File: src/rtl/rv32i_types.sv
// Shared CPU types used by the performance counter bank.
// Holds the counter offset map, bank sizing constants and the responder FSM
// state encoding. The optional control register (macro PERF_COUNTER_CTRL_EN)
// sits at PERF_CTRL_OFFSET.
package rv32i_types;

    // Byte offsets of each counter inside the perf window (single source of truth)
    typedef enum logic [7:0] {
        icache_hit        = 8'h00,
        icache_miss       = 8'h04,
        dcache_hit        = 8'h08,
        dcache_miss       = 8'h0C,
        l2_hit            = 8'h10,
        l2_miss           = 8'h14,
        ewb_write         = 8'h18,
        branch_total      = 8'h1C,
        branch_mispredict = 8'h20,
        prefetch_issue    = 8'h24,
        prefetch_read     = 8'h28
    } counter_addr;

    localparam int unsigned PERF_NUM_COUNTERS = 11;
    localparam logic [7:0]  PERF_CTRL_OFFSET  = 8'h2C;

    // Responder FSM encoding
    typedef logic [1:0] perf_state_t;
    localparam perf_state_t IDLE = 2'd0;
    localparam perf_state_t RESP = 2'd1;
    localparam perf_state_t DONE = 2'd2;

endpackage

File: src/rtl/perf_counter.sv
// Single event counter with byte-enabled load and synchronous clear.
// Priority: clear > load > inc; increment wraps at the top of the range.
// Ports:
//   clk, rst   clock, asynchronous active-high reset
//   inc        count one event this cycle
//   load       load lanes selected by be from wdata
//   be         byte lanes for load
//   wdata      load data
//   clear      zero the counter
//   count      current value
module perf_counter #(
    parameter int unsigned WIDTH = 32
) (
    input  logic               clk,
    input  logic               rst,
    input  logic               inc,
    input  logic               load,
    input  logic [WIDTH/8-1:0] be,
    input  logic [WIDTH-1:0]   wdata,
    input  logic               clear,
    output logic [WIDTH-1:0]   count
);

    always_ff @(posedge clk or posedge rst) begin
        if (rst) begin
            count <= '0;
        end else if (clear) begin
            count <= '0;
        end else if (load) begin
            for (int b = 0; b < int'(WIDTH / 8); b++) begin
                if (be[b]) count[b*8 +: 8] <= wdata[b*8 +: 8];
            end
        end else if (inc) begin
            count <= count + WIDTH'(1);
        end
    end

endmodule

File: src/rtl/perf_counter_bank.sv
// Memory-mapped bank of CPU performance counters on the data-memory port.
// Optional control register (freeze / clear) enabled by PERF_COUNTER_CTRL_EN.
// Ports:
//   clk, rst          clock, asynchronous active-high reset
//   mem_address       byte address from CPU data port
//   mem_read/write    held requests, completed by mem_resp
//   mem_wdata, mem_byte_enable  write data and lanes
//   mem_rdata         read data, valid while mem_resp=1
//   mem_resp          one-cycle completion pulse
//   sel               combinational window decode for the CPU data mux
//   events            one-cycle event pulses, bit i -> counter at offset 4*i
module perf_counter_bank
    import rv32i_types::*;
#(
    parameter logic [31:0] BASE_ADDR    = 32'hFFFF_FF00,
    parameter int unsigned NUM_COUNTERS = PERF_NUM_COUNTERS,
    parameter int unsigned CNT_WIDTH    = 32
) (
    input  logic                    clk,
    input  logic                    rst,
    input  logic [31:0]             mem_address,
    input  logic                    mem_read,
    input  logic                    mem_write,
    input  logic [31:0]             mem_wdata,
    input  logic [3:0]              mem_byte_enable,
    output logic [31:0]             mem_rdata,
    output logic                    mem_resp,
    output logic                    sel,
    input  logic [NUM_COUNTERS-1:0] events
);

    perf_state_t state, state_next;
    logic        resp_next;
    logic [31:0] rdata_next;
    logic [31:0] rd_word;

    logic [7:0] offset;
    logic [5:0] idx;
    logic       aligned, cnt_hit, req, capture, wr_en;
    logic       freeze, clear_all;

    logic [NUM_COUNTERS-1:0] load;
    logic [NUM_COUNTERS-1:0] inc;
    logic [CNT_WIDTH-1:0]    cnt [NUM_COUNTERS];

    // Address decode
    assign sel     = (mem_address[31:8] == BASE_ADDR[31:8]);
    assign offset  = mem_address[7:0];
    assign idx     = offset[7:2];
    assign aligned = (offset[1:0] == 2'b00);
    assign cnt_hit = aligned && (32'(idx) < NUM_COUNTERS);
    assign req     = sel && (mem_read || mem_write);
    assign capture = (state == IDLE) && req;
    // Read wins when both strobes are set
    assign wr_en   = capture && !mem_read;

`ifdef PERF_COUNTER_CTRL_EN
    logic ctrl_wr;
    assign ctrl_wr   = wr_en && (offset == PERF_CTRL_OFFSET) && mem_byte_enable[0];
    // Clear is a write-side pulse only; it is never stored
    assign clear_all = ctrl_wr && mem_wdata[1];

    always_ff @(posedge clk or posedge rst) begin
        if (rst)          freeze <= 1'b0;
        else if (ctrl_wr) freeze <= mem_wdata[0];
    end
`else
    assign freeze    = 1'b0;
    assign clear_all = 1'b0;
`endif

    // Counter array
    for (genvar i = 0; i < int'(NUM_COUNTERS); i++) begin : g_cnt
        assign load[i] = wr_en && cnt_hit && (idx == 6'(i));
        assign inc[i]  = events[i] && !freeze;

        perf_counter #(.WIDTH(CNT_WIDTH)) u_cnt (
            .clk   (clk),
            .rst   (rst),
            .inc   (inc[i]),
            .load  (load[i]),
            .be    (mem_byte_enable),
            .wdata (mem_wdata),
            .clear (clear_all),
            .count (cnt[i])
        );
    end

    // Read mux: pre-increment value of the addressed counter, 0 on miss
    always_comb begin
        rd_word = '0;
        if (cnt_hit) begin
            for (int i = 0; i < int'(NUM_COUNTERS); i++) begin
                if (idx == 6'(i)) rd_word = cnt[i];
            end
        end
`ifdef PERF_COUNTER_CTRL_EN
        if (aligned && offset == PERF_CTRL_OFFSET) rd_word = {31'b0, freeze};
`endif
    end

    // FSM state register and registered response
    always_ff @(posedge clk or posedge rst) begin
        if (rst) begin
            state     <= IDLE;
            mem_resp  <= 1'b0;
            mem_rdata <= '0;
        end else begin
            state     <= state_next;
            mem_resp  <= resp_next;
            mem_rdata <= rdata_next;
        end
    end

    // Next state; DONE gives the requester a cycle to drop a held request
    always_comb begin
        state_next = state;
        resp_next  = 1'b0;
        rdata_next = '0;
        case (state)
            IDLE: begin
                if (req) begin
                    state_next = RESP;
                    resp_next  = 1'b1;
                    rdata_next = mem_read ? rd_word : 32'h0;
                end
            end
            RESP:    state_next = DONE;
            DONE:    state_next = IDLE;
            default: state_next = IDLE;
        endcase
    end

endmodule
File: config.mk
export PLATFORM = asap7
export DESIGN_NAME = perf_counter_bank
export DESIGN_NICKNAME = d
export VERILOG_FILES = /design/src/rtl/rv32i_types.sv /design/src/rtl/perf_counter.sv /design/src/rtl/perf_counter_bank.sv
export SDC_FILE = /design/constraint.sdc
export NUM_CORES = 2
export LEC_CHECK = 0
export BUFFER_PORTS_ARGS = -buffer_cell BUFx2_ASAP7_75t_R
export CAP_MARGIN = 5
export CORE_MARGIN = 1
export CORE_UTILIZATION = 55
export CORNER = WC
export DETAILED_ROUTE_END_ITERATION = 8
export PLACE_DENSITY = 0.74
export SLEW_MARGIN = 10
export SYNTH_ARGS = -nofsm -noshare
export SYNTH_HDL_FRONTEND = slang
export SYNTH_SLANG_ARGS = --single-unit
File: constraint.sdc
# times in ps, capacitances in fF
create_clock -name clk -period 5270 [get_ports clk]
set_input_delay 1054 -clock clk [delete_from_list [all_inputs] [get_ports clk]]
set_output_delay 1054 -clock clk [all_outputs]
set_load 0.5 [all_outputs]
==> metrics.yaml <==
sta:
  tns_ps: 0
  drv_slew: 0
  worst_pin_slew_ps: 289.1
  finalCriticalPeriod_ps: 2510
  max_slew_margin_pct: 9.642
  finalClockSkew_ps: 16.52
  finalHoldViolCount: 0
  max_freq_ghz: 0.3984
  fin_hold_ws_ps: 91.63
  setup_viol: 0
  finalCritPeriodShare_pct: 47.63
  rsz0062_at_grt: "false"
global_routing:
  groute.usage.overall_pct: 19.14
  grt_max_degree: 74
  globalRouteOverflowTotal: 0
  grt_first_pass_wirelength_mm: 21.79
  grt_pass1_vias: 33289
detailed_routing:
  post-route-drc-count: 0
  wl_m4_mm: 3.335
  wl_m2_mm: 4.358
  num_vias: 41658
  dr.pass1.iters: 5
  route.m3.wl_mm: 7.005
  drtIter0Drc: 1939
  wl_per_cell_um: 3.845
  wirelength_mm: 15.60
  ant_nets: 0
  vias_per_cell: 10.27
cells_and_area:
  drive_above_1_share_pct: 19.89
  syn_to_final_growth_pct: 5.433
  finalNetCount: 3861
  n_antenna_cell: 0
  layout_common_cells: "387 x DFFASRHQNx1, 387 x TIEHIx1, 378 x INVx1"
outcome:
  run_status: "finished clean"
logic_synthesis:
  synthesis.area_um2: 451.7
  async_reset_ff_share_pct: 100.0
  yosysWarnings: 1
  synthTopCellsByArea: "DFFASRHQNx1 32%, AO21x1 5.5%, OR3x1 5.2%"
  avgSynthCellArea_um2: 0.1285
  synth_top_cell_by_area: "DFFASRHQNx1"
  yosysSeqAreaShare_pct: 32.48
  synth_top_area_share_pct: 32.48
  ys.flop_type: "DFFASRHQNx1"
  ys_ff_latch: 387
  yosysUniqueCellTypes: 41
  synth_cells: 3515
clock_network:
  clock_latency_ps: 147
  cts.sinks: 387
  clkTransAtPathRegs_ps: 25
  postCtsSetupRepairBufs: 0
  root_buffer: "BUFx8"
  cts-resized-gates: 0
  cts_buffer_depth: 3
  numCtsBuffers: 25
  tritoncts: "built"
  htreeDepth: 1
  cts_hold_buf: 0
power:
  power.density_nw_per_um2: 332.6
  totalPowerFinal_mw: 0.1584
  ir_worst_vdd_mv: 0.2588
  p_leak_nw: 5079
floorplanning:
  start_util_pct: 55.67
  rows: 105
  core_area_um2: 811.4
  io_pins: 117
  die_h_um: 30.66
  fp.dieArea_um2: 939.8
  die_x_um: 30.66
hold_path:
  hold_path_startpoint: "g_cnt[7].u_cnt.count[31]$_DFFE_PP0P_"
  whs_path_depth: 1
  hold_path_class: "reg -> reg"
  holdPathEnd: "g_cnt[7].u_cnt.count[31]$_DFFE_PP0P_"
worst_setup_path:
  required_ps: 4216
  worstSetupStartpointType: "input pin"
  reg2regPathDepth: 8
  cp_top_family: "buffers and inverters"
  cp_common_cell: "BUFx2"
  cp_num_buf_inv: 4
  cp_max_fo: 38
  worstPathCellList: "BUFx2 -> AND4x1 -> NAND2x1 -> OR3x1 -> BUFx2 -> INVx4 -> BUFx2"
  slowest_delay_ps: 86
  cp.depth: 7
  worstPathArrival_ps: 1456
  r2r-start: "state[1]$_DFFE_PP0P_"
  critPathSlowestCell: "INVx4"
  critPathCaptureType: "output port"
  r2r_slack_ps: 4492
  critical_path_class: "in -> out"
  r2r-end: "g_cnt[8].u_cnt.count[3]$_DFFE_PP0P_"
placed_design:
  port_buffers: 116
  dp_hpwl_mm: 10.81
  place.gp.congestion: 0.6764
flow_run:
  cap_viol_max_count: 0
logic make-up after synthesis:
family | count (synthesis) | synth area share [%]
AO/OA/AOI/OAI | 1219 | 32.83
XOR/XNOR | 20 | 0.7102
buffers and inverters | 696 | 8.851
flip-flops | 387 | 32.48
other | 1 | 0.009684
AND/OR/NAND/NOR | 1192 | 25.11
layout make-up:
class	count	area, µm²
Tap cell	263	7.669
Multi-Input combinational cell	2431	264.9
Fill cell	4446	335.2
Tie cell	387	16.93
Sequential cell	387	146.7
Clock buffer	38	9.856
Clock inverter	6	0.7582
Inverter	382	16.83
Timing Repair Buffer	164	12.52
state kept, by name (all words and copies together) (netlist names):
| name | count |
|---|---|
| mem_resp | 1 |
| state | 2 |
| mem_rdata | 32 |
| g_cnt.u_cnt.count | 352 |
layer usage:
layer  share of wire [%]  GRT usage, %
M7                 0.090        0.1484
M6                  0.22        0.1665
M5                   5.5         6.170
M4                    21         8.917
M3                    45         35.83
M2                    28         43.66
worst max-delay path by stage:
stage / start / slack (ps) / to
3_3_place_gp: mem_address[11] / 2803 / sel
3_5_place_dp: mem_address[11] / 2800 / sel
2_1_floorplan: rst / 2321 / g_cnt[0].u_cnt.count[0]$_DFFE_PP0P_
4_1_cts: mem_address[11] / 2799 / sel
6_report: mem_address[11] / 2760 / sel
5_1_grt: mem_address[11] / 2771 / sel
worst reg2reg max path: stages, from the launching register on:
cell         delay, ps
DFFASRHQNx1         97
OA211x2             62
AND4x1              79
AND2x2             110
BUFx3              143
AND3x1              62
BUFx2               87
OA21x2              68
OA211x2             39
through the flow:
stage | cells | worst slack [ps] | utilization (%) | cell area (µm²)
floorplan | 3901 | 2321 | - | 468.5
global placement | 4014 | 2803 | 57.38 | 465.6
detailed placement | 4014 | 2800 | 57.38 | 465.6
CTS | 4058 | 2799 | 58.69 | 476.2
global route | 4058 | 2771 | 58.69 | 476.2
finish | 4058 | 2760 | 58.69 | 476.2
power breakdown:
| group | leakage, nW | internal (mW) | switching, mW | total, mW |
|---|---|---|---|---|
| Clock | 219 | 0.0312 | 0.0264 | 0.0578 |
| Sequential | 880 | 0.0570 | 0.00911 | 0.0670 |
| Combinational | 3980 | 0.0111 | 0.0186 | 0.0336 |
synthesized netlist by cell type (74+ instances only):
master	n
AO21x1	282
AND2x2	110
OR4x1	141
OR3x1	269
AND4x1	112
OR2x2	74
NOR2x1	148
DFFASRHQNx1	387
OA211x2	99
INVx1	382
OA21x2	134
AO221x1	83
BUFx2	296
AND3x1	122
AO32x1	179
AOI21x1	82
NAND2x1	90
OAI21x1	77
Note: power is estimated with default switching activity, not from simulation.
